This design was run with modified .lib files in place of the original ASAP7 PDK's. Gate delays, capacitances and power were changed (see the excerpt below), so these are not the results of the original ASAP7. The PDK's .lef, .gds and wire RC files are unchanged.

File: src/rtl/cal_sig_gen.sv
// rtl/cal_sig_gen.sv - programmable periodic calibration pulse generator with double-buffered config
module cal_sig_gen #(
    parameter int CNT_WIDTH  = 32,
    parameter int MIN_PERIOD = 4
) (
    input  logic                 clk_i,
    input  logic                 arstn_i,
    input  logic [CNT_WIDTH-1:0] period_i,
    input  logic [CNT_WIDTH-1:0] high_i,
    input  logic                 load_i,
    input  logic                 start_i,
    input  logic                 stop_i,
    output logic                 sig_o,
    output logic                 run_det_o,
    output logic                 busy_o,
    output logic                 err_o,
    output logic [CNT_WIDTH-1:0] edge_cnt_o
);

    typedef enum logic [1:0] {IDLE, RUN, DRAIN} state_t;

    localparam logic [CNT_WIDTH-1:0] ONE   = CNT_WIDTH'(1);
    localparam logic [CNT_WIDTH-1:0] MIN_P = CNT_WIDTH'(MIN_PERIOD);

    state_t               state;
    logic [CNT_WIDTH-1:0] act_period;
    logic [CNT_WIDTH-1:0] act_high;
    logic                 act_valid;
    logic [CNT_WIDTH-1:0] sh_period;
    logic [CNT_WIDTH-1:0] sh_high;
    logic                 pend;
    logic [CNT_WIDTH-1:0] ph;

    logic                 load_ok;
    logic                 wrap;
    logic [CNT_WIDTH-1:0] ph_next;
    logic [CNT_WIDTH-1:0] nxt_high;

    always_comb begin
        load_ok  = (period_i >= MIN_P) && (high_i != '0) && (high_i < period_i);
        wrap     = (ph == act_period - ONE);
        ph_next  = wrap ? '0 : ph + ONE;
        // the shadow high time governs the period that begins right after a wrap
        nxt_high = (wrap && pend) ? sh_high : act_high;
    end

    always_ff @(posedge clk_i or negedge arstn_i) begin
        if (!arstn_i) begin
            state      <= IDLE;
            act_period <= '0;
            act_high   <= '0;
            act_valid  <= 1'b0;
            sh_period  <= '0;
            sh_high    <= '0;
            pend       <= 1'b0;
            ph         <= '0;
            sig_o      <= 1'b0;
            run_det_o  <= 1'b0;
            busy_o     <= 1'b0;
            err_o      <= 1'b0;
            edge_cnt_o <= '0;
        end else begin
            case (state)
                IDLE: begin
                    if (start_i && act_valid && !stop_i) begin
                        state      <= RUN;
                        ph         <= '0;
                        sig_o      <= 1'b1;
                        edge_cnt_o <= ONE;
                        run_det_o  <= 1'b1;
                        busy_o     <= 1'b1;
                    end
                end
                RUN, DRAIN: begin
                    ph <= ph_next;
                    if (wrap && pend) begin
                        act_period <= sh_period;
                        act_high   <= sh_high;
                        pend       <= 1'b0;
                    end
                    if (state == DRAIN && wrap) begin
                        state     <= IDLE;
                        sig_o     <= 1'b0;
                        run_det_o <= 1'b0;
                        busy_o    <= 1'b0;
                    end else begin
                        sig_o <= (ph_next < nxt_high);
                        if (wrap) edge_cnt_o <= edge_cnt_o + ONE;
                        if (state == RUN && stop_i) state <= DRAIN;
                    end
                end
                default: state <= IDLE;
            endcase

            // a load coinciding with a wrap lands in the shadow after the wrap has consumed it
            if (load_i) begin
                if (!load_ok) begin
                    err_o <= 1'b1;
                end else begin
                    err_o <= 1'b0;
                    if (state == IDLE) begin
                        act_period <= period_i;
                        act_high   <= high_i;
                        act_valid  <= 1'b1;
                    end else begin
                        sh_period <= period_i;
                        sh_high   <= high_i;
                        pend      <= 1'b1;
                    end
                end
            end
        end
    end

endmodule
File: config.mk
export PLATFORM = asap7
export DESIGN_NAME = cal_sig_gen
export DESIGN_NICKNAME = d
export VERILOG_FILES = /design/src/rtl/cal_sig_gen.sv
export SDC_FILE = /design/constraint.sdc
export NUM_CORES = 1
export LEC_CHECK = 0
export ABC_AREA = 1
export BUFFER_PORTS_ARGS = -buffer_cell BUFx2_ASAP7_75t_R
export CORE_ASPECT_RATIO = 1.1
export CORE_MARGIN = 1
export CORE_UTILIZATION = 45
export CORNER = TC
export CTS_BUF_LIST = BUFx16f_ASAP7_75t_R
export CTS_CLUSTER_SIZE = 10
export DETAILED_ROUTE_END_ITERATION = 10
export PLACE_DENSITY = 0.61
export SLEW_MARGIN = 40
export SYNTH_ARGS = -nofsm -noshare
export SYNTH_HDL_FRONTEND = slang
export SYNTH_SLANG_ARGS = --single-unit
export TC_NLDM_LIB_FILES = /design/modified/asap7sc7p5t_AO_RVT_TT_nldm_211120.lib /design/modified/asap7sc7p5t_INVBUF_RVT_TT_nldm_220122.lib /design/modified/asap7sc7p5t_OA_RVT_TT_nldm_211120.lib /design/modified/asap7sc7p5t_SIMPLE_RVT_TT_nldm_211120.lib /design/modified/asap7sc7p5t_SEQ_RVT_TT_nldm_220123.lib
export TNS_END_PERCENT = 100
File: constraint.sdc
# times in ps, capacitances in fF
create_clock -name clk_i -period 870 [get_ports clk_i]
set_input_delay 87 -clock clk_i [delete_from_list [all_inputs] [get_ports clk_i]]
set_output_delay 87 -clock clk_i [all_outputs]
set_load 3 [all_outputs]
File: asap7_excerpts/config.mk
# From asap7/config.mk (excerpt)
# The design's config.mk overrides what is set with ?=.
export DONT_USE_CELLS          = *x1p*_ASAP7* *xp*_ASAP7*
export DONT_USE_CELLS          += SDF* ICG*
export IO_PLACER_H             ?= M4
export IO_PLACER_V             ?= M5
export MIN_ROUTING_LAYER       ?= M2
export MIN_CLK_ROUTING_LAYER   ?= M4
export MAX_ROUTING_LAYER       ?= M7
File: asap7_excerpts/tech.lef
# From asap7/lef/asap7_tech_1x_201209.lef (excerpt)
LAYER M2
  TYPE ROUTING ;
  DIRECTION HORIZONTAL ;
  WIDTH 0.018 ;
  PITCH 0.045 0.036 ;
END M2
LAYER M3
  TYPE ROUTING ;
  DIRECTION VERTICAL ;
  PITCH 0.036 ;
  WIDTH 0.018 ;
END M3
LAYER M4
  TYPE ROUTING ;
  DIRECTION HORIZONTAL ;
  PITCH 0.048 ;
  WIDTH 0.024 ;
END M4
LAYER M5
  TYPE ROUTING ;
  DIRECTION VERTICAL ;
  PITCH 0.048 ;
  WIDTH 0.024 ;
END M5
LAYER M6
  TYPE ROUTING ;
  DIRECTION HORIZONTAL ;
  PITCH 0.064 ;
  WIDTH 0.032 ;
END M6
LAYER M7
  TYPE ROUTING ;
  DIRECTION VERTICAL ;
  PITCH 0.064 ;
  WIDTH 0.032 ;
  TYPE ROUTING ;
  DIRECTION VERTICAL ;
END M7
# From asap7/lef/asap7sc7p5t_28_R_1x_220121a.lef (excerpt)
SITE asap7sc7p5t
  CLASS CORE ;
  SIZE 0.054 BY 0.270 ;
END asap7sc7p5t
File: asap7_excerpts/setRC.tcl
# From asap7/setRC.tcl (excerpt)
# Resistance in kohm and capacitance in fF, per um of wire. Final timing uses extracted values instead.
set_layer_rc -layer M2 -resistance 4.62311E-02 -capacitance 1.84542E-01
set_layer_rc -layer M3 -resistance 3.63251E-02 -capacitance 1.53955E-01
set_layer_rc -layer M4 -resistance 2.03083E-02 -capacitance 1.89434E-01
set_layer_rc -layer M5 -resistance 1.93005E-02 -capacitance 1.71593E-01
set_layer_rc -layer M6 -resistance 1.18619E-02 -capacitance 1.76146E-01
set_layer_rc -layer M7 -resistance 1.25311E-02 -capacitance 1.47030E-01
set_wire_rc -signal -resistance 3.23151E-02 -capacitance 1.73323E-01
set_wire_rc -clock -resistance 5.13971E-02 -capacitance 1.44549E-01
File: asap7_excerpts/modified/cells.lib
/* modified .lib: these are not the original PDK's values */
/* An excerpt, not the whole library; the values are the modified ones that the flow read. Cells:
   for some kinds of gate, the type with the most total area after synthesis (run 1). It also covers
   part of the worst setup path after synthesis (run 1). Delay tables are given for some arcs of
   that path, cut to the rows and columns near its slews and loads. Of an arc's conditions, only
   those that set its delay on the path are kept. Further tables are examples, with their first few
   index points only. All files have the units and conditions of the first. Other cells, attributes
   and tables are omitted. */
/* /design/modified/asap7sc7p5t_AO_RVT_TT_nldm_211120.lib (modified) */
library (asap7sc7p5t_AO_RVT_TT_nldm_211120) {
  delay_model : table_lookup;
  capacitive_load_unit (1,ff);
  leakage_power_unit : "1pW";
  time_unit : "1ps";
  voltage_unit : "1V";
  nom_voltage : 0.7;
  lu_table_template (delay_template_7x7_x1) {
    variable_1 : input_net_transition;
    variable_2 : total_output_net_capacitance;
  }
  cell (AO32x1_ASAP7_75t_R) {
    area : 0.11664;
    leakage_power () {
      value : 64.2319;
    }
    pin (Y) {
      direction : output;
      function : "(A1 * A2 * A3) + (B1 * B2)";
      timing () {
        related_pin : "A1";
        timing_sense : positive_unate;
        timing_type : combinational;
        cell_rise (delay_template_7x7_x1) {
          index_1 ("5, 10, 20");
          index_2 ("0.72, 1.44");
          values ( \
            "42.6858, 49.7654", \
            "45.1805, 52.3636", \
            "51.0988, 58.2628" \
          );
        }
      }
    }
    pin (A1) {
      direction : input;
      capacitance : 0.376799;
      rise_capacitance : 0.373883;
      fall_capacitance : 0.376799;
    }
    pin (A2) {
      direction : input;
      capacitance : 0.312654;
      rise_capacitance : 0.312654;
      fall_capacitance : 0.309887;
    }
    pin (A3) {
      direction : input;
      capacitance : 0.348995;
      rise_capacitance : 0.348995;
      fall_capacitance : 0.345788;
    }
    pin (B1) {
      direction : input;
      capacitance : 0.332288;
      rise_capacitance : 0.332288;
      fall_capacitance : 0.332278;
    }
    pin (B2) {
      direction : input;
      capacitance : 0.30085;
      rise_capacitance : 0.30085;
      fall_capacitance : 0.296605;
    }
  }
}
/* /design/modified/asap7sc7p5t_INVBUF_RVT_TT_nldm_220122.lib (modified) */
library (asap7sc7p5t_INVBUF_RVT_TT_nldm_211120) {
  lu_table_template (delay_template_7x7_x1) {
    variable_1 : input_net_transition;
    variable_2 : total_output_net_capacitance;
  }
  power_lut_template (power_template_7x7_x1) {
    variable_1 : input_transition_time;
    variable_2 : total_output_net_capacitance;
  }
  cell (BUFx12f_ASAP7_75t_R) {
    area : 0.26244;
    pin (Y) {
      direction : output;
      function : "A";
      timing () {
        related_pin : "A";
        timing_sense : positive_unate;
        timing_type : combinational;
        cell_fall (delay_template_7x7_x1) {
          index_1 ("40, 80");
          index_2 ("11.52, 23.04");
          values ( \
            "42.0349, 47.6883", \
            "53.7503, 59.6581" \
          );
        }
      }
    }
    pin (A) {
      direction : input;
      capacitance : 1.64002;
      rise_capacitance : 1.64002;
      fall_capacitance : 1.63899;
    }
  }
  cell (BUFx2_ASAP7_75t_R) {
    area : 0.0729;
    leakage_power () {
      value : 95.4982;
    }
    pin (Y) {
      direction : output;
      function : "A";
    }
    pin (A) {
      direction : input;
      capacitance : 0.373995;
      rise_capacitance : 0.373995;
      fall_capacitance : 0.373961;
    }
  }
  cell (INVx1_ASAP7_75t_R) {
    area : 0.04374;
    leakage_power () {
      value : 32.23;
    }
    pin (Y) {
      direction : output;
      function : "!A";
      timing () {
        related_pin : "A";
        timing_sense : negative_unate;
        timing_type : combinational;
        cell_fall (delay_template_7x7_x1) {
          index_1 ("10, 20, 40");
          index_2 ("0.72, 1.44");
          values ( \
            "9.33275, 12.2931", \
            "12.2284, 16.1829", \
            "16.0555, 21.5653" \
          );
        }
      }
      internal_power () {
        related_pin : "A";
        rise_power (power_template_7x7_x1) {
          index_1 ("5, 10");
          index_2 ("0.72, 1.44, 2.88");
          values ( \
            "0.128871, 0.132242, 0.13452", \
            "0.123211, 0.126392, 0.127366" \
          );
        }
      }
    }
    pin (A) {
      direction : input;
      capacitance : 0.440149;
      rise_capacitance : 0.440149;
      fall_capacitance : 0.439949;
    }
  }
}
/* /design/modified/asap7sc7p5t_OA_RVT_TT_nldm_211120.lib (modified) */
library (asap7sc7p5t_OA_RVT_TT_nldm_211120) {
  lu_table_template (delay_template_7x7_x1) {
    variable_1 : input_net_transition;
    variable_2 : total_output_net_capacitance;
  }
  cell (OAI21x1_ASAP7_75t_R) {
    area : 0.11664;
    leakage_power () {
      value : 77.0468;
    }
    pin (Y) {
      direction : output;
      function : "(!A1 * !A2) + (!B)";
      timing () {
        related_pin : "A1";
        timing_sense : negative_unate;
        timing_type : combinational;
        cell_rise (delay_template_7x7_x1) {
          index_1 ("5, 10");
          index_2 ("0.72, 1.44, 2.88");
          values ( \
            "14.4642, 18.454, 26.3721", \
            "16.588, 20.6178, 28.5859" \
          );
        }
      }
    }
    pin (A1) {
      direction : input;
      capacitance : 0.956664;
      rise_capacitance : 0.956664;
      fall_capacitance : 0.943463;
    }
    pin (A2) {
      direction : input;
      capacitance : 0.819147;
      rise_capacitance : 0.819147;
      fall_capacitance : 0.819083;
    }
    pin (B) {
      direction : input;
      capacitance : 1.07559;
      rise_capacitance : 1.07375;
      fall_capacitance : 1.07559;
    }
  }
}
/* /design/modified/asap7sc7p5t_SIMPLE_RVT_TT_nldm_211120.lib (modified) */
library (asap7sc7p5t_SIMPLE_RVT_TT_nldm_211120) {
  lu_table_template (delay_template_7x7_x1) {
    variable_1 : input_net_transition;
    variable_2 : total_output_net_capacitance;
  }
  power_lut_template (power_template_7x7_x1) {
    variable_1 : input_transition_time;
    variable_2 : total_output_net_capacitance;
  }
  cell (AND3x1_ASAP7_75t_R) {
    area : 0.08748;
    leakage_power () {
      value : 67.5092;
    }
    pin (Y) {
      direction : output;
      function : "(A * B * C)";
      timing () {
        related_pin : "A";
        timing_sense : positive_unate;
        timing_type : combinational;
        cell_rise (delay_template_7x7_x1) {
          index_1 ("5, 10, 20");
          index_2 ("0.72, 1.44, 2.88");
          values ( \
            "44.2445, 51.8849, 64.9515", \
            "46.862, 54.598, 67.5145", \
            "52.6515, 60.1651, 73.2088" \
          );
        }
      }
    }
    pin (A) {
      direction : input;
      capacitance : 0.471804;
      rise_capacitance : 0.471282;
      fall_capacitance : 0.471804;
    }
    pin (B) {
      direction : input;
      capacitance : 0.442412;
      rise_capacitance : 0.442412;
      fall_capacitance : 0.432881;
    }
    pin (C) {
      direction : input;
      capacitance : 0.441832;
      rise_capacitance : 0.441832;
      fall_capacitance : 0.431422;
    }
  }
  cell (MAJx2_ASAP7_75t_R) {
    area : 0.13122;
    leakage_power () {
      value : 230.07;
    }
    pin (Y) {
      direction : output;
      function : "(A * B) + (A * C) + (B * C)";
      timing () {
        related_pin : "A";
        timing_sense : positive_unate;
        timing_type : combinational;
        cell_rise (delay_template_7x7_x1) {
          index_1 ("5, 10");
          index_2 ("1.44, 2.88, 5.76");
          values ( \
            "29.4388, 34.6626, 43.5322", \
            "31.4427, 36.6561, 45.5254" \
          );
        }
      }
    }
    pin (A) {
      direction : input;
      capacitance : 0.424309;
      rise_capacitance : 0.42405;
      fall_capacitance : 0.424309;
    }
    pin (B) {
      direction : input;
      capacitance : 0.800674;
      rise_capacitance : 0.794327;
      fall_capacitance : 0.800674;
    }
    pin (C) {
      direction : input;
      capacitance : 0.680897;
      rise_capacitance : 0.680897;
      fall_capacitance : 0.680306;
    }
  }
  cell (NAND2x1_ASAP7_75t_R) {
    area : 0.08748;
    leakage_power () {
      value : 103.096;
    }
    pin (Y) {
      direction : output;
      function : "(!A) + (!B)";
      timing () {
        related_pin : "A";
        timing_sense : negative_unate;
        timing_type : combinational;
        cell_rise (delay_template_7x7_x1) {
          index_1 ("5, 10, 20, 40");
          index_2 ("0.72, 1.44, 2.88");
          values ( \
            "13.3865, 17.2103, 24.6684", \
            "15.5993, 19.5487, 26.9819", \
            "20.3184, 24.1933, 31.7186", \
            "27.5176, 32.6632, 41.4673" \
          );
        }
      }
      internal_power () {
        related_pin : "B";
        rise_power (power_template_7x7_x1) {
          index_1 ("5, 10, 20");
          index_2 ("0.72, 1.44, 2.88");
          values ( \
            "0.176444, 0.183463, 0.189148", \
            "0.169503, 0.175002, 0.181363", \
            "0.162636, 0.16682, 0.173158" \
          );
        }
      }
    }
    pin (A) {
      direction : input;
      capacitance : 0.673324;
      rise_capacitance : 0.673324;
      fall_capacitance : 0.6487;
    }
    pin (B) {
      direction : input;
      capacitance : 0.673425;
      rise_capacitance : 0.672413;
      fall_capacitance : 0.673425;
    }
  }
  cell (NOR2x1_ASAP7_75t_R) {
    area : 0.08748;
    leakage_power () {
      value : 45.1345;
    }
    pin (Y) {
      direction : output;
      function : "(!A * !B)";
    }
    pin (A) {
      direction : input;
      capacitance : 0.771047;
      rise_capacitance : 0.742082;
      fall_capacitance : 0.771047;
    }
    pin (B) {
      direction : input;
      capacitance : 0.783229;
      rise_capacitance : 0.783229;
      fall_capacitance : 0.781327;
    }
  }
  cell (NOR2x2_ASAP7_75t_R) {
    area : 0.1458;
    pin (Y) {
      direction : output;
      function : "(!A * !B)";
      timing () {
        related_pin : "A";
        timing_sense : negative_unate;
        timing_type : combinational;
        cell_fall (delay_template_7x7_x1) {
          index_1 ("20, 40, 80");
          index_2 ("2.88, 5.76, 11.52");
          values ( \
            "25.4603, 32.9614, 47.6104", \
            "33.961, 43.3904, 58.5768", \
            "45.3578, 58.4905, 78.7388" \
          );
        }
      }
    }
    pin (A) {
      direction : input;
      capacitance : 1.48671;
      rise_capacitance : 1.43423;
      fall_capacitance : 1.48671;
    }
    pin (B) {
      direction : input;
      capacitance : 1.57914;
      rise_capacitance : 1.57914;
      fall_capacitance : 1.57351;
    }
  }
  cell (OR2x2_ASAP7_75t_R) {
    area : 0.08748;
    leakage_power () {
      value : 85.606;
    }
    pin (Y) {
      direction : output;
      function : "(A) + (B)";
      timing () {
        related_pin : "A";
        timing_sense : positive_unate;
        timing_type : combinational;
        cell_rise (delay_template_7x7_x1) {
          index_1 ("5, 10");
          index_2 ("1.44, 2.88, 5.76");
          values ( \
            "27.6613, 32.7052, 41.728", \
            "30.2989, 35.3665, 44.3935" \
          );
        }
      }
    }
    pin (A) {
      direction : input;
      capacitance : 0.521919;
      rise_capacitance : 0.510322;
      fall_capacitance : 0.521919;
    }
    pin (B) {
      direction : input;
      capacitance : 0.536387;
      rise_capacitance : 0.536387;
      fall_capacitance : 0.535146;
    }
  }
  cell (TIEHIx1_ASAP7_75t_R) {
    area : 0.04374;
    leakage_power () {
      value : 0.815455;
    }
    pin (H) {
      direction : output;
      function : "1";
    }
  }
  cell (XOR2x1_ASAP7_75t_R) {
    area : 0.17496;
    pin (Y) {
      direction : output;
      function : "(A * !B) + (!A * B)";
      timing () {
        related_pin : "A";
        timing_sense : negative_unate;
        timing_type : combinational;
        when : "B";
        cell_fall (delay_template_7x7_x1) {
          index_1 ("20, 40, 80");
          index_2 ("0.72, 1.44, 2.88, 5.76");
          values ( \
            "15.2305, 18.6, 24.6907, 36.1807", \
            "19.2373, 23.3296, 30.4368, 42.8362", \
            "24.6289, 29.9867, 38.8791, 53.6354" \
          );
        }
      }
    }
    pin (A) {
      direction : input;
      capacitance : 1.27596;
      rise_capacitance : 1.27596;
      fall_capacitance : 1.26234;
    }
    pin (B) {
      direction : input;
      capacitance : 1.27897;
      rise_capacitance : 1.27897;
      fall_capacitance : 1.24387;
    }
  }
  cell (XOR2x2_ASAP7_75t_R) {
    area : 0.16038;
    leakage_power () {
      value : 198.615;
    }
    pin (Y) {
      direction : output;
      function : "(A * !B) + (!A * B)";
    }
    pin (A) {
      direction : input;
      capacitance : 0.773503;
      rise_capacitance : 0.704883;
      fall_capacitance : 0.773503;
    }
    pin (B) {
      direction : input;
      capacitance : 0.816506;
      rise_capacitance : 0.816506;
      fall_capacitance : 0.810043;
    }
  }
}
/* /design/modified/asap7sc7p5t_SEQ_RVT_TT_nldm_220123.lib (modified) */
library (asap7sc7p5t_SEQ_RVT_TT_nldm_220123) {
  lu_table_template (delay_template_7x7) {
    variable_1 : input_net_transition;
    variable_2 : total_output_net_capacitance;
  }
  power_lut_template (passive_power_template_7x1) {
    variable_1 : input_transition_time;
  }
  cell (DFFASRHQNx1_ASAP7_75t_R) {
    area : 0.37908;
    leakage_power () {
      value : 230.844;
    }
    pin (QN) {
      direction : output;
      function : "IQN";
      timing () {
        related_pin : "CLK";
        timing_sense : non_unate;
        timing_type : rising_edge;
        cell_fall (delay_template_7x7) {
          index_1 ("5, 10");
          index_2 ("2.88, 5.76, 11.52");
          values ( \
            "114.94, 137.903, 174.865", \
            "117.897, 140.86, 177.83" \
          );
        }
      }
    }
    pin (CLK) {
      direction : input;
      capacitance : 0.351803;
      rise_capacitance : 0.351803;
      fall_capacitance : 0.350433;
      internal_power () {
        when : "(!D * !RESETN * !SETN * !QN)";
        rise_power (passive_power_template_7x1) {
          index_1 ("5, 10");
          values ( \
            "0.264344, 0.261467" \
          );
        }
      }
    }
    pin (D) {
      direction : input;
      capacitance : 0.426876;
      rise_capacitance : 0.426876;
      fall_capacitance : 0.424654;
    }
    pin (RESETN) {
      direction : input;
      capacitance : 0.56224;
      rise_capacitance : 0.56224;
      fall_capacitance : 0.560366;
    }
    pin (SETN) {
      direction : input;
      capacitance : 0.820382;
      rise_capacitance : 0.818702;
      fall_capacitance : 0.820382;
    }
    ff (IQN,IQNN) {
      clear : "!SETN";
      clocked_on : "CLK";
      next_state : "!D";
      preset : "!RESETN";
    }
  }
}
# results with the modified .lib
== Use of the excerpt's cells after synthesis (run 1) ==
{| class="wikitable"
|+ Instances and area
! cell type !! number !! total area (µm²)
|-
| DFFASRHQNx1 || 199 || 75.437
|-
| NAND2x1 || 515 || 45.052
|-
| INVx1 || 472 || 20.645
|-
| OAI21x1 || 127 || 14.813
|-
| XOR2x2 || 56 || 8.981
|-
| NOR2x1 || 101 || 8.835
|-
| BUFx2 || 110 || 8.019
|-
| OR2x2 || 39 || 3.412
|-
| AO32x1 || 27 || 3.149
|-
| AND3x1 || 23 || 2.012
|-
| NOR2x2 || 11 || 1.604
|-
| BUFx12f || 2 || 0.525
|-
| XOR2x1 || 3 || 0.525
|-
| MAJx2 || 3 || 0.394
|-
| TIEHIx1 || 1 || 0.044
|-
| types not in the excerpt (28) || 435 || 57.095
|-
| all cells || 2124 || 250.543
|}

== Worst setup path after synthesis (run 1), arc by arc ==
No wires, ideal clock.

* Kind: register to register
* Clock arrival at the launching flip-flop: 0.0 ps

{| class="wikitable"
|+ Arc by arc
! cell type !! arc !! edges !! input slew (ps) !! fanout !! load capacitance (fF) !! arc delay (ps) !! output arrival (ps)
|-
| DFFASRHQNx1 || CLK -> QN || rise -> fall || 0.0 || 4 || 3.35 || 115.7 || 115.7
|-
| NAND2x2 || A -> Y || fall -> rise || 70.3 || 4 || 3.56 || 44.4 || 160.1
|-
| NOR2x2 || A -> Y || rise -> fall || 47.3 || 7 || 7.55 || 51.2 || 211.3
|-
| NAND2x2 || A -> Y || fall -> rise || 58.7 || 4 || 4.19 || 42.9 || 254.2
|-
| NOR2x2 || A -> Y || rise -> fall || 46.8 || 6 || 6.29 || 47.4 || 301.7
|-
| NAND3x2 || A -> Y || fall -> rise || 52.6 || 3 || 2.77 || 34.5 || 336.2
|-
| XOR2x1 || A -> Y || rise -> fall || 48.6 || 2 || 1.49 || 25.0 || 361.2
|-
| NAND2x1 || B -> Y || fall -> rise || 29.1 || 1 || 1.43 || 25.0 || 386.2
|-
| NOR2x2 || A -> Y || rise -> fall || 27.4 || 4 || 3.02 || 29.0 || 415.2
|-
| NAND3x1 || A -> Y || fall -> rise || 30.3 || 1 || 1.58 || 28.1 || 443.3
|-
| NOR2x2 || B -> Y || rise -> fall || 40.0 || 10 || 9.52 || 51.2 || 494.5
|-
| BUFx12f || A -> Y || fall -> fall || 63.7 || 10 || 13.99 || 50.2 || 544.8
|-
| NAND3x2 || A -> Y || fall -> rise || 22.0 || 1 || 1.31 || 19.7 || 564.4
|-
| NAND2x2 || A -> Y || rise -> fall || 32.5 || 3 || 1.76 || 16.5 || 580.9
|-
| INVx1 || A -> Y || fall -> rise || 17.7 || 1 || 0.67 || 12.9 || 593.8
|-
| NAND2x1 || B -> Y || rise -> fall || 14.0 || 1 || 0.65 || 11.3 || 605.1
|-
| NAND2x1 || A -> Y || fall -> rise || 13.9 || 2 || 1.11 || 19.6 || 624.7
|-
| INVx1 || A -> Y || rise -> fall || 22.7 || 1 || 0.65 || 12.3 || 637.0
|-
| NAND2x1 || A -> Y || fall -> rise || 12.7 || 1 || 0.74 || 17.0 || 654.0
|-
| NOR2x1 || A -> Y || rise -> fall || 18.5 || 2 || 1.30 || 23.8 || 677.8
|-
| NAND2x1 || A -> Y || fall -> rise || 26.4 || 2 || 1.18 || 25.4 || 703.2
|-
| NOR2x1 || A -> Y || rise -> fall || 27.1 || 1 || 0.65 || 23.1 || 726.3
|-
| NAND2x1 || A -> Y || fall -> rise || 22.1 || 1 || 0.67 || 20.8 || 747.1
|-
| NAND2x1 || B -> Y || rise -> fall || 20.5 || 1 || 1.39 || 16.8 || 763.8
|-
| NAND2x2 || B -> Y || fall -> rise || 19.4 || 1 || 0.43 || 14.0 || 777.8
|}

* Data arrival time: 777.8 ps
* Required time: 831.4 ps
* Slack: 53.5 ps

# results with the modified .lib
==> results of run 1 <==
[area by class of cell]
cell class	count	area (µm²)	area share, %
clock buffer	17	5.45	1.88
tie	199	8.70	3.01
timing repair buffer	234	27.4	9.47
inverter	481	21.3	7.35
clock inverter	14	1.11	0.383
tap	182	5.31	1.83
sequential	199	75.4	26.1
multi-input combinational	1319	145	50.0
[cells by family after synthesis]
kind of cell	count (synthesis)	share of synthesized area, %
fa+ha+maj	3	0.157
compound gates	302	13.5
flops	199	30.1
other cells	1	0.0175
simple gates	947	39.4
xor+xnor	67	4.31
buf+inv	605	12.4
[how the worst min path moves through the flow]
stage,start,to,slack (ps),depth (start not counted)
after global placement,act_valid,act_valid,89,1
after floorplan,arstn_i,act_high[0],51,0
after detailed placement,arstn_i,sh_period[2],77,1
final,arstn_i,sh_period[2],8,2
after global routing,arstn_i,sh_period[2],4,2
after CTS,arstn_i,sh_period[2],0.5,2
[what timing repair did]
item                                    4_1_cts  5_1_grt
cloned                                        1        3
setup buffers                                 7       11
hold endpoints to repair                     28        0
pin swaps                                     4       36
hold buffers                                  1        0
gates resized for setup                       8       17
endpoints found under the setup margin        3        7
[per-layer routing]
layer | wire (µm) | vias up | part of all wire, %
M7 | 1 | - | 0.018
M6 | 0 | 2 | 0
M5 | 98 | 2 | 1.7
M4 | 429 | 78 | 7.6
M3 | 2960 | 777 | 52
M2 | 2190 | 10000 | 39
M1 | - | 6919 | -
[cells in the mapped netlist (all sizes together), types with 6 or more instances]
library cell and instances:
BUF 124, OAI21 127, AO32 27, OR4 14
XNOR2 8, AO22 9, OR5 8, OA211 13
AOI21 10, OA21 69, NOR2 112, INV 481
XOR2 59, OR2 39, NAND3 162, OAI22 10
DFFASRHQN 199, NOR3 7, NAND2 538, OR3 20
AND3 23, AO21 32, AND4 15, AND2 6
[registers in the layout, summed over array words and instances, names as in the netlist]
name,flops
state,2
edge_cnt_o,32
ph,32
busy_o,1
act_valid,1
act_period,32
pend,1
sh_high,32
sh_period,32
act_high,32
err_o,1
sig_o,1
[power by group through the flow]
stage               registers [mW]  logic (mW)  clock network, mW
floorplan                    0.435       0.720                  0
global placement             0.448       0.895                  0
detailed placement           0.448       0.904                  0
CTS                          0.441       0.919              0.210
global route                 0.446       0.989              0.218
finish                       0.441       0.937              0.207
[stage by stage]
stage	util, %	setup slack, ps	power [mW]	setup TNS (ps)
after CTS	52.0	-5.53	1.57	-5.53
final	52.5	-4.27	1.58	-5.63
after global routing	52.5	-37.5	1.65	-99.0
after detailed placement	50.5	-23.5	1.35	-31.2
after floorplan	-	53.5	1.16	0
after global placement	50.2	-4.26	1.34	-4.26
[critical path: stages (launching register included)]
cell	delay, ps
DFFASRHQNx1	129
NAND2x2	43
NOR2x2	47
NAND2x2	45
INVx3	18
NAND2x2	20
NOR2x1	21
NAND3x1	29
NAND2x1	21
NAND2x1	25
NOR2x1	27
NAND2x1	29
NOR2x2	33
NAND3x2	50
BUFx12f	47
NAND2x1	14
NAND2x1	24
XOR2x2	46
NAND2x2	17
NOR2x1	23
INVx1	16
NOR2x1	20
NAND2x1	21
NAND2x1	15
NAND2x1	19
NAND2x1	17
NAND2x2	15
==> results_dict.tcl, run 1 <==
set metrics [dict create \
    endpoint "sig_o" \
    grt_pass1_wl_mm 8.71 \
    die_x_um 24.5 \
    yosysSeqAreaShare_pct 30.1 \
    nets 2520 \
    first_pass_iters 4 \
    critPathArrivalTime_ps 922 \
    slew_violations 0 \
    drive_above_1_share_pct 21.1 \
    busiest_layer "M2" \
    skew_ps 12.2 \
    grt-ovfl-total 0 \
    syn_area_um2 251 \
    synthesis.area_per_instance_um2 0.118 \
    cts.sinks 199 \
    cts_max_level 4 \
    initial_core_util_pct 45.4 \
    final_cell_area_um2 290 \
    grt_use_m4_pct 2.28 \
    grt_pass1_vias 16400 \
    area_growth_pct 15.6 \
    internal_power_mw 0.941 \
    mostFrequentLayoutCell "NAND2x1" \
    gr-usage-m3_pct 22.9 \
    dp_cells 2591 \
    final_cell_mix "NAND2x1 (508), INVx1 (475), DFFASRHQNx1 (199), TIEHIx1 (199), NAND3x1 (153)" \
    worstReg2RegStart "act_period[0]" \
    timing.fmax_mhz 1140 \
    grt_usage_pct 10.7 \
    cts_buffer_depth 2 \
    crit_fanout 8 \
    holdCritPathClass "in -> async" \
    vias 17800 \
    start_kind "flip-flop" \
    run_status "finished with violations" \
    num_antenna_cells 0 \
    synthTopCellsByArea "DFFASRHQNx1 (30%), NAND2x1 (18%), NAND3x1 (9.9%)" \
    crit_path_end_kind "flip-flop" \
    synth.largest_area_cell "DFFASRHQNx1" \
    placed_cell_area_um2 279 \
    io_buffers 104 \
    route.detailed.drc 0 \
    syn_inst 2124 \
    die_area_um2 655 \
    die_y_um 26.7 \
    critPathKind "reg -> reg" \
    rr_endpoint "sig_o" \
    hold_ws_ps 7.72 \
    violations "negative setup slack" \
    std_cell_rows 91 \
    place_congestion 0.593 \
    maxSlewHeadroom_pct 48.8 \
    power-per-cell-area_mw_per_mm2 5470 \
    route.antenna.remaining_nets 0 \
    critPathRequiredTime_ps 917 \
    wl_per_cell_um 2.15 \
    fillers 2981 \
    setup_viol 2 \
    switching_share_pct 40.6 \
    synth_ff_type "DFFASRHQNx1" \
    r2r_setup_slack_ps -4 \
    timing.final.crit_share_pct 100 \
    worst_slew_pin_slew_ps 164 \
    place_hpwl_mm 4.48 \
    ir_drop_mv 1.82 \
    root_buffer "BUFx16f" \
    yosysWarningCount 1 \
    postSynth.asyncResetShare_pct 100 \
    avgViaCountPerCell 6.73 \
    core_um2 552 \
    grt_max_degree 69 \
    clk_latency_ps 85 \
    drv_cap 0 \
    p_seq_share_pct 27.8 \
    finalHoldViolCount 0 \
    worstSetupStartpoint "act_period[0]" \
    final_cells 2645 \
    synth_top_area_share_pct 30.1 \
    path_clk_slew_ps 18 \
    pwr-share-comb_pct 59.2 \
    rsz0062_at_grt "true" \
    p_sw_mw 0.643 \
    io_pins 105 \
    p_leak_nw 177 \
    clockPowerShare_pct 13.0 \
    use_m2_pct 24.6 \
    rr_worst_depth 26 \
    fin_crit_ps 874 \
    cts_buffers 17 \
    ys_types 43 \
    cts_tree "done" \
    setup_slack_ps -4.27 \
    first_iter_violations 303 \
    drt-total-wl_mm 5.68 \
    synth_seq_cells 199 \
]
(Power assumes the default switching activity.)
==> run 2, diff against run 1 <==
--- a/config.mk
+++ b/config.mk
@@ -6,5 +6,4 @@
 export NUM_CORES = 1
 export LEC_CHECK = 0
-export ABC_AREA = 1
 export BUFFER_PORTS_ARGS = -buffer_cell BUFx2_ASAP7_75t_R
 export CORE_ASPECT_RATIO = 1.1
@@ -15,5 +14,4 @@
 export CTS_CLUSTER_SIZE = 10
 export DETAILED_ROUTE_END_ITERATION = 10
-export PLACE_DENSITY = 0.61
 export SLEW_MARGIN = 40
 export SYNTH_ARGS = -nofsm -noshare
--- a/constraint.sdc
+++ b/constraint.sdc
@@ -3,3 +3,3 @@
 set_input_delay 87 -clock clk_i [delete_from_list [all_inputs] [get_ports clk_i]]
 set_output_delay 87 -clock clk_i [all_outputs]
-set_load 3 [all_outputs]
+set_load 1 [all_outputs]
# results with the modified .lib
==> run 2 against run 1 <==
Effect of this change: die area down 16%; combinational power down 17%; global-route usage up 0.72 points; routed wire length down 4.9%; register-to-register slack worse by 290 ps; first-iteration DRC count up 37%; maximum frequency down 25%; sequential cell count unchanged; sequential share of layout area up 3.9 points; critical path type unchanged; worst setup slack worse by 290 ps; the flow still finishes with violations (negative setup slack).
==> results_dict.tcl, run 2 <==
set metrics [dict create \
    run_status "finished with violations" \
    violations "negative setup slack" \
    drt-total-wl_mm 5.40 \
    maxSlewHeadroom_pct 65.9 \
    path_clk_slew_ps 19 \
    synth_ff_type "DFFASRHQNx1" \
    syn_inst 1621 \
    clockPowerShare_pct 14.9 \
    cts_tree "done" \
    route.antenna.remaining_nets 0 \
    crit_fanout 6 \
    gr-usage-m3_pct 23.6 \
    dpl_worst_slack_ps -312 \
    route.m3.wl_mm 2.76 \
    root_buffer "BUFx16f" \
    avgViaCountPerCell 7.70 \
    postSynth.asyncResetShare_pct 100 \
    place_congestion 0.582 \
    grt_usage_pct 11.4 \
    io_pins 105 \
    timing.final.crit_share_pct 134 \
    yosysWarningCount 1 \
    critPathRequiredTime_ps 915 \
    initial_core_util_pct 45.5 \
    wl_m4_um 490 \
    switching_share_pct 34.7 \
    p_seq_share_pct 30.2 \
    route.detailed.drc 0 \
    final_cells 2072 \
    finalHoldViolCount 0 \
    num_antenna_cells 0 \
    cts_buffer_depth 2 \
    crit_path_end_kind "flip-flop" \
    clk_latency_ps 87 \
    drv_cap 0 \
    die_area_um2 554 \
    syn_area_um2 209 \
    worst_slew_pin_slew_ps 109 \
    setup_tns_ps -6451 \
    busiest_layer "M2" \
    synthTopCellsByArea "DFFASRHQNx1 (36%), BUFx2 (8.2%), AO21x1 (6.3%)" \
    synth_seq_cells 199 \
    cts_buffers 17 \
    std_cell_rows 83 \
    routedLengthm2_mm 2.02 \
    first_pass_iters 4 \
    synthesis.area_per_instance_um2 0.129 \
    yosysSeqAreaShare_pct 36.2 \
    cts_max_level 4 \
    p_sw_mw 0.495 \
    p_total_mw 1.42 \
    skew_ps 13.7 \
    grt_use_m4_pct 2.10 \
    pwr-share-comb_pct 54.9 \
    dp_cells 2004 \
    synth.most_common_cell "BUFx2" \
    cts.sinks 199 \
    place_hpwl_mm 4.06 \
    final_cell_mix "DFFASRHQNx1 (199), TIEHIx1 (199), INVx1 (196), BUFx6f (173), AO21x1 (139)" \
    fin_crit_ps 1162 \
    ir_drop_mv 2.38 \
    grt_pass1_vias 14000 \
    nets 1962 \
    wl_per_cell_um 2.61 \
    synth_top_area_share_pct 36.2 \
    critPathArrivalTime_ps 1207 \
    fillers 2370 \
    p_leak_nw 155 \
    area_growth_pct 20.9 \
    io_buffers 104 \
    grt_pass1_wl_mm 7.93 \
    internal_power_mw 0.929 \
    vias 15900 \
    synth_common_cells "BUFx2 (235), DFFASRHQNx1 (199), INVx1 (197)" \
    power-per-cell-area_mw_per_mm2 5650 \
    setup_slack_ps -292 \
    synth.largest_area_cell "DFFASRHQNx1" \
    rsz0062_at_grt "true" \
    die_y_um 24.6 \
    start_kind "flip-flop" \
    die_x_um 22.5 \
    critPathKind "reg -> reg" \
    setup_viol 91 \
    drive_above_1_share_pct 33.9 \
    core_um2 459 \
    use_m2_pct 27.0 \
    slew_violations 0 \
    first_iter_violations 415 \
    holdCritPathClass "in -> reg" \
    grt_max_degree 57 \
    timing.fmax_mhz 861 \
    ys_types 40 \
    grt-ovfl-total 0 \
]
## run 2: cell count changes after synthesis, sizes merged, moves of 35 or more
cell	previous run	this run
AO221	2	37
OA21	69	33
XNOR2	8	72
AND3	23	90
NAND3	162	4
OAI21	127	30
NAND2	538	58
INV	481	197
BUF	124	242
AO21	32	149
AND2	6	49
## run 2: layout make-up
cell class / instances / area, µm² / share of cell area (%)
clock buffer: 17 / 5.45 / 2.16
clock inverter: 15 / 1.55 / 0.613
multi-input combinational: 983 / 110 / 43.6
sequential: 199 / 75.4 / 29.9
tap: 166 / 4.84 / 1.92
tie: 199 / 8.70 / 3.45
timing repair buffer: 296 / 37.5 / 14.9
inverter: 197 / 8.65 / 3.43
## run 2: worst paths after layout
path                                from             end  slack, ps  cells after the start
max                        act_period[4]  edge_cnt_o[31]       -292                     14
min reg2reg                        err_o           err_o        114                      2
min in group asynchronous        arstn_i  act_period[21]         25                      3
max in group asynchronous        arstn_i          ph[27]        572                      7
max reg2reg                act_period[4]  edge_cnt_o[31]       -292                     14
min                               stop_i        state[0]         15                      2
## run 2: kinds of logic after synthesis
kind of cell             share of synthesized area, %
AND/OR/NAND/NOR                                  21.8
buffers and inverters                            12.6
AO/OA/AOI/OAI                                    20.6
flip-flops                                       36.2
XOR/XNOR                                         7.61
adder cells (fa/ha/maj)                          1.13
other                                          0.0210
## run 2: timing repair
item	4_1_cts	5_1_grt
hold buffers	1	1
cloned	1	9
setup buffers	5	20
gates resized for setup	48	49
endpoints found under the setup margin	92	99
endpoints found under the hold margin	10	3
pin swaps	21	22
## run 2: power groups by stage
stage / Combinational [mW] / Clock (mW) / Sequential, mW
after floorplan: 0.637 / 0 / 0.423
after global placement: 0.737 / 0 / 0.434
after detailed placement: 0.743 / 0 / 0.434
after CTS: 0.762 / 0.214 / 0.429
after global routing: 0.814 / 0.222 / 0.435
final: 0.782 / 0.212 / 0.430
## run 2: metal layers
metal	part of all wire (%)	vias to the layer above
M7	0	-
M6	0	0
M5	2.4	0
M4	9.1	106
M3	51	1063
M2	37	9027
M1	-	5751
## run 2: stage by stage
stage | util [%] | hold WS [ps] | cell area, µm²
CTS | 53.6 | 0.256 | 246
floorplan | - | 50.8 | 219
detailed placement | 51.6 | 68.9 | 237
finish | 55.0 | 14.7 | 252
global route | 55.0 | 11.2 | 252
global placement | 51.2 | 84.1 | 235
## run 2: critical path: stages, from the launching register on
cell and delay (ps):
DFFASRHQNx1 119, AND4x2 116, AND5x2 99, XNOR2x2 59, OR3x1 48, OR5x1 75, OR5x1 82, AO211x2 64
OR5x1 79, OR5x1 92, OR5x1 88, OR2x2 47, OR4x1 67, OAI21x1 24, AND3x2 62
==> run 3, diff against run 2 <==
ABC_AREA = 1   (was default)
# results with the modified .lib
==> run 3 against run 2 <==
Effect of this change: the run still ends with negative setup slack unresolved; final cell count increased by 28%; design area is 16% higher; maximum frequency increased by 31%; critical endpoint is now edge_cnt_o[18].
==> results_dict.tcl, run 3 (synthesis results as in run 1) <==
set metrics [dict create \
    run_status "finished with violations" \
    violations "negative setup slack" \
    crit_path_end_kind "flip-flop" \
    setup_slack_ps -16.3 \
    slowest_stage "DFFASRHQNx1" \
    first_pass_iters 4 \
    drv_cap 0 \
    die_area_um2 655 \
    std_cell_rows 91 \
    die_y_um 26.7 \
    first_iter_violations 322 \
    timing.fmax_mhz 1130 \
    grt_usage_pct 10.8 \
    place_congestion 0.594 \
    path_buf_inv 6 \
    final_cells 2654 \
    endpoint "edge_cnt_o[18]" \
    rr_endpoint "edge_cnt_o[18]" \
    crit_fanout 8 \
    cpPeakStageDelay_ps 115 \
    io_pins 105 \
    mostFrequentLayoutCell "NAND2x1" \
    dp_cells 2596 \
    area_growth_pct 16.5 \
    die_x_um 24.5 \
    io_buffers 104 \
    final_cell_mix "NAND2x1 (507), INVx1 (470), DFFASRHQNx1 (199), TIEHIx1 (199), NAND3x1 (153)" \
    path_cells "BUFx6f -> NAND2x2 -> NOR2x2 -> NAND2x2 -> NOR2x2 -> NAND3x2 -> XOR2x1 -> NAND2x1 -> NOR2x2 -> INVx2 -> NOR2x2 -> BUFx6f -> NAND2x2 -> BUFx6f -> NAND2x2 -> INVx2 -> OR3x2 -> BUFx6f -> OR3x1 -> NAND2x1 -> AND3x1" \
    skew_ps 7.41 \
    drt-total-wl_mm 5.71 \
    grt_pass1_wl_mm 8.87 \
    timing.final.crit_share_pct 102 \
    cts_max_level 4 \
    fin_crit_ps 886 \
    path_clk_slew_ps 18 \
    cts_buffers 17 \
    worstReg2RegStart "act_period[2]" \
    num_antenna_cells 0 \
    multi_input_area_um2 145 \
    vias 17800 \
    clk_latency_ps 82 \
    avgViaCountPerCell 6.71 \
    slew_violations 0 \
    setup_viol 7 \
    critPathKind "reg -> reg" \
    power-per-cell-area_mw_per_mm2 5440 \
    fillers 2967 \
    drive_above_1_share_pct 21.7 \
    worstSetupStartpoint "act_period[2]" \
    ir_drop_mv 2.03 \
    r2r_setup_slack_ps -16 \
    rsz0062_at_grt "true" \
    root_buffer "BUFx16f" \
    holdCritPathClass "in -> async" \
    start_kind "flip-flop" \
    grt_max_degree 78 \
    critPathArrivalTime_ps 927 \
    worst_slew_pin_slew_ps 194 \
    route.antenna.remaining_nets 0 \
    critPathRequiredTime_ps 911 \
    grt-ovfl-total 0 \
    nets 2528 \
    cp.depth 21 \
    cts.sinks 199 \
    core_um2 552 \
    cts_buffer_depth 2 \
    finalHoldViolCount 0 \
    cts_tree "done" \
    wl_per_cell_um 2.15 \
    rr_worst_depth 21 \
    initial_core_util_pct 45.4 \
    utilization_pct 52.9 \
    path_delay_family "simple AND/OR/NAND/NOR gates" \
    seq_area_um2 75.4 \
    place_hpwl_mm 4.48 \
    grt_pass1_vias 16400 \
    p_leak_nw 180 \
    route.detailed.drc 0 \
    maxSlewHeadroom_pct 39.5 \
]
run 3: changes by cell type in the layout (fill, tap and decap cells not counted), sizes merged, moves of 44 or more:
cell,previous run,this run
AND2,50,6
AND3,90,23
AO21,149,32
BUF,313,258
INV,211,493
NAND2,58,538
NAND3,4,163
OAI21,30,127
XNOR2,72,8
run 3: worst register-to-register path: stages, from the launching register on:
cell	delay (ps)
DFFASRHQNx1	115
BUFx6f	42
NAND2x2	20
NOR2x2	44
NAND2x2	37
NOR2x2	49
NAND3x2	40
XOR2x1	45
NAND2x1	22
NOR2x2	31
INVx2	16
NOR2x2	29
BUFx6f	35
NAND2x2	15
BUFx6f	35
NAND2x2	20
INVx2	18
OR3x2	70
BUFx6f	40
OR3x1	46
NAND2x1	19
AND3x1	61
run 3: worst min path at each step:
stage | end | slack, ps | cells past startpoint
after floorplan | act_high[0] | 51 | 0
after global placement | act_valid | 89 | 1
after detailed placement | sh_period[2] | 75 | 1
after CTS | sh_period[2] | 3 | 2
after global routing | sh_period[5] | 3 | 2
final | sh_period[8] | 8 | 2
run 3: metrics by stage:
step                      setup TNS, ps  area (µm²)  hold WS (ps)  total power, mW  setup slack (ps)
after floorplan                       0         259          50.8             1.15              53.5
after global placement            -29.0         278          89.5             1.34             -27.0
after detailed placement           -111         279          75.5             1.35             -37.0
after CTS                         -21.1         289          2.54             1.57             -6.26
after global routing               -529         292          3.19             1.66             -43.4
final                             -30.7         292          7.97             1.59             -16.3
run 3: power by group:
group | internal, mW | switching [mW]
clock network | 0.116 | 0.0943
logic | 0.453 | 0.483
registers | 0.377 | 0.0635
run 3: area by class of cell:
class / instances / area share [%]
repair buffers: 241 / 9.76
flip-flops and latches: 199 / 25.9
inverters: 481 / 7.29
clock buffers: 17 / 1.87
tie cells: 199 / 2.98
multi-input cells: 1320 / 49.8
clock inverters: 15 / 0.655
well taps: 182 / 1.82
run 3: metal layers:
layer	GRT usage [%]	routed length [µm]
M5	1.62	81
M2	25.6	2250
M6	0	0
M3	22.8	2950
M7	0	0
M4	2.56	433
run 3: timing repair:
| action | 4_1_cts | 5_1_grt |
|---|---|---|
| gates cloned | 5 | 1 |
| hold buffers | 1 | 0 |
| setup buffers | 10 | 8 |
| endpoints found under the hold margin | 21 | 0 |
| endpoints found under the setup margin | 11 | 30 |
| gates resized for setup | 18 | 14 |
| pin swaps | 13 | 10 |
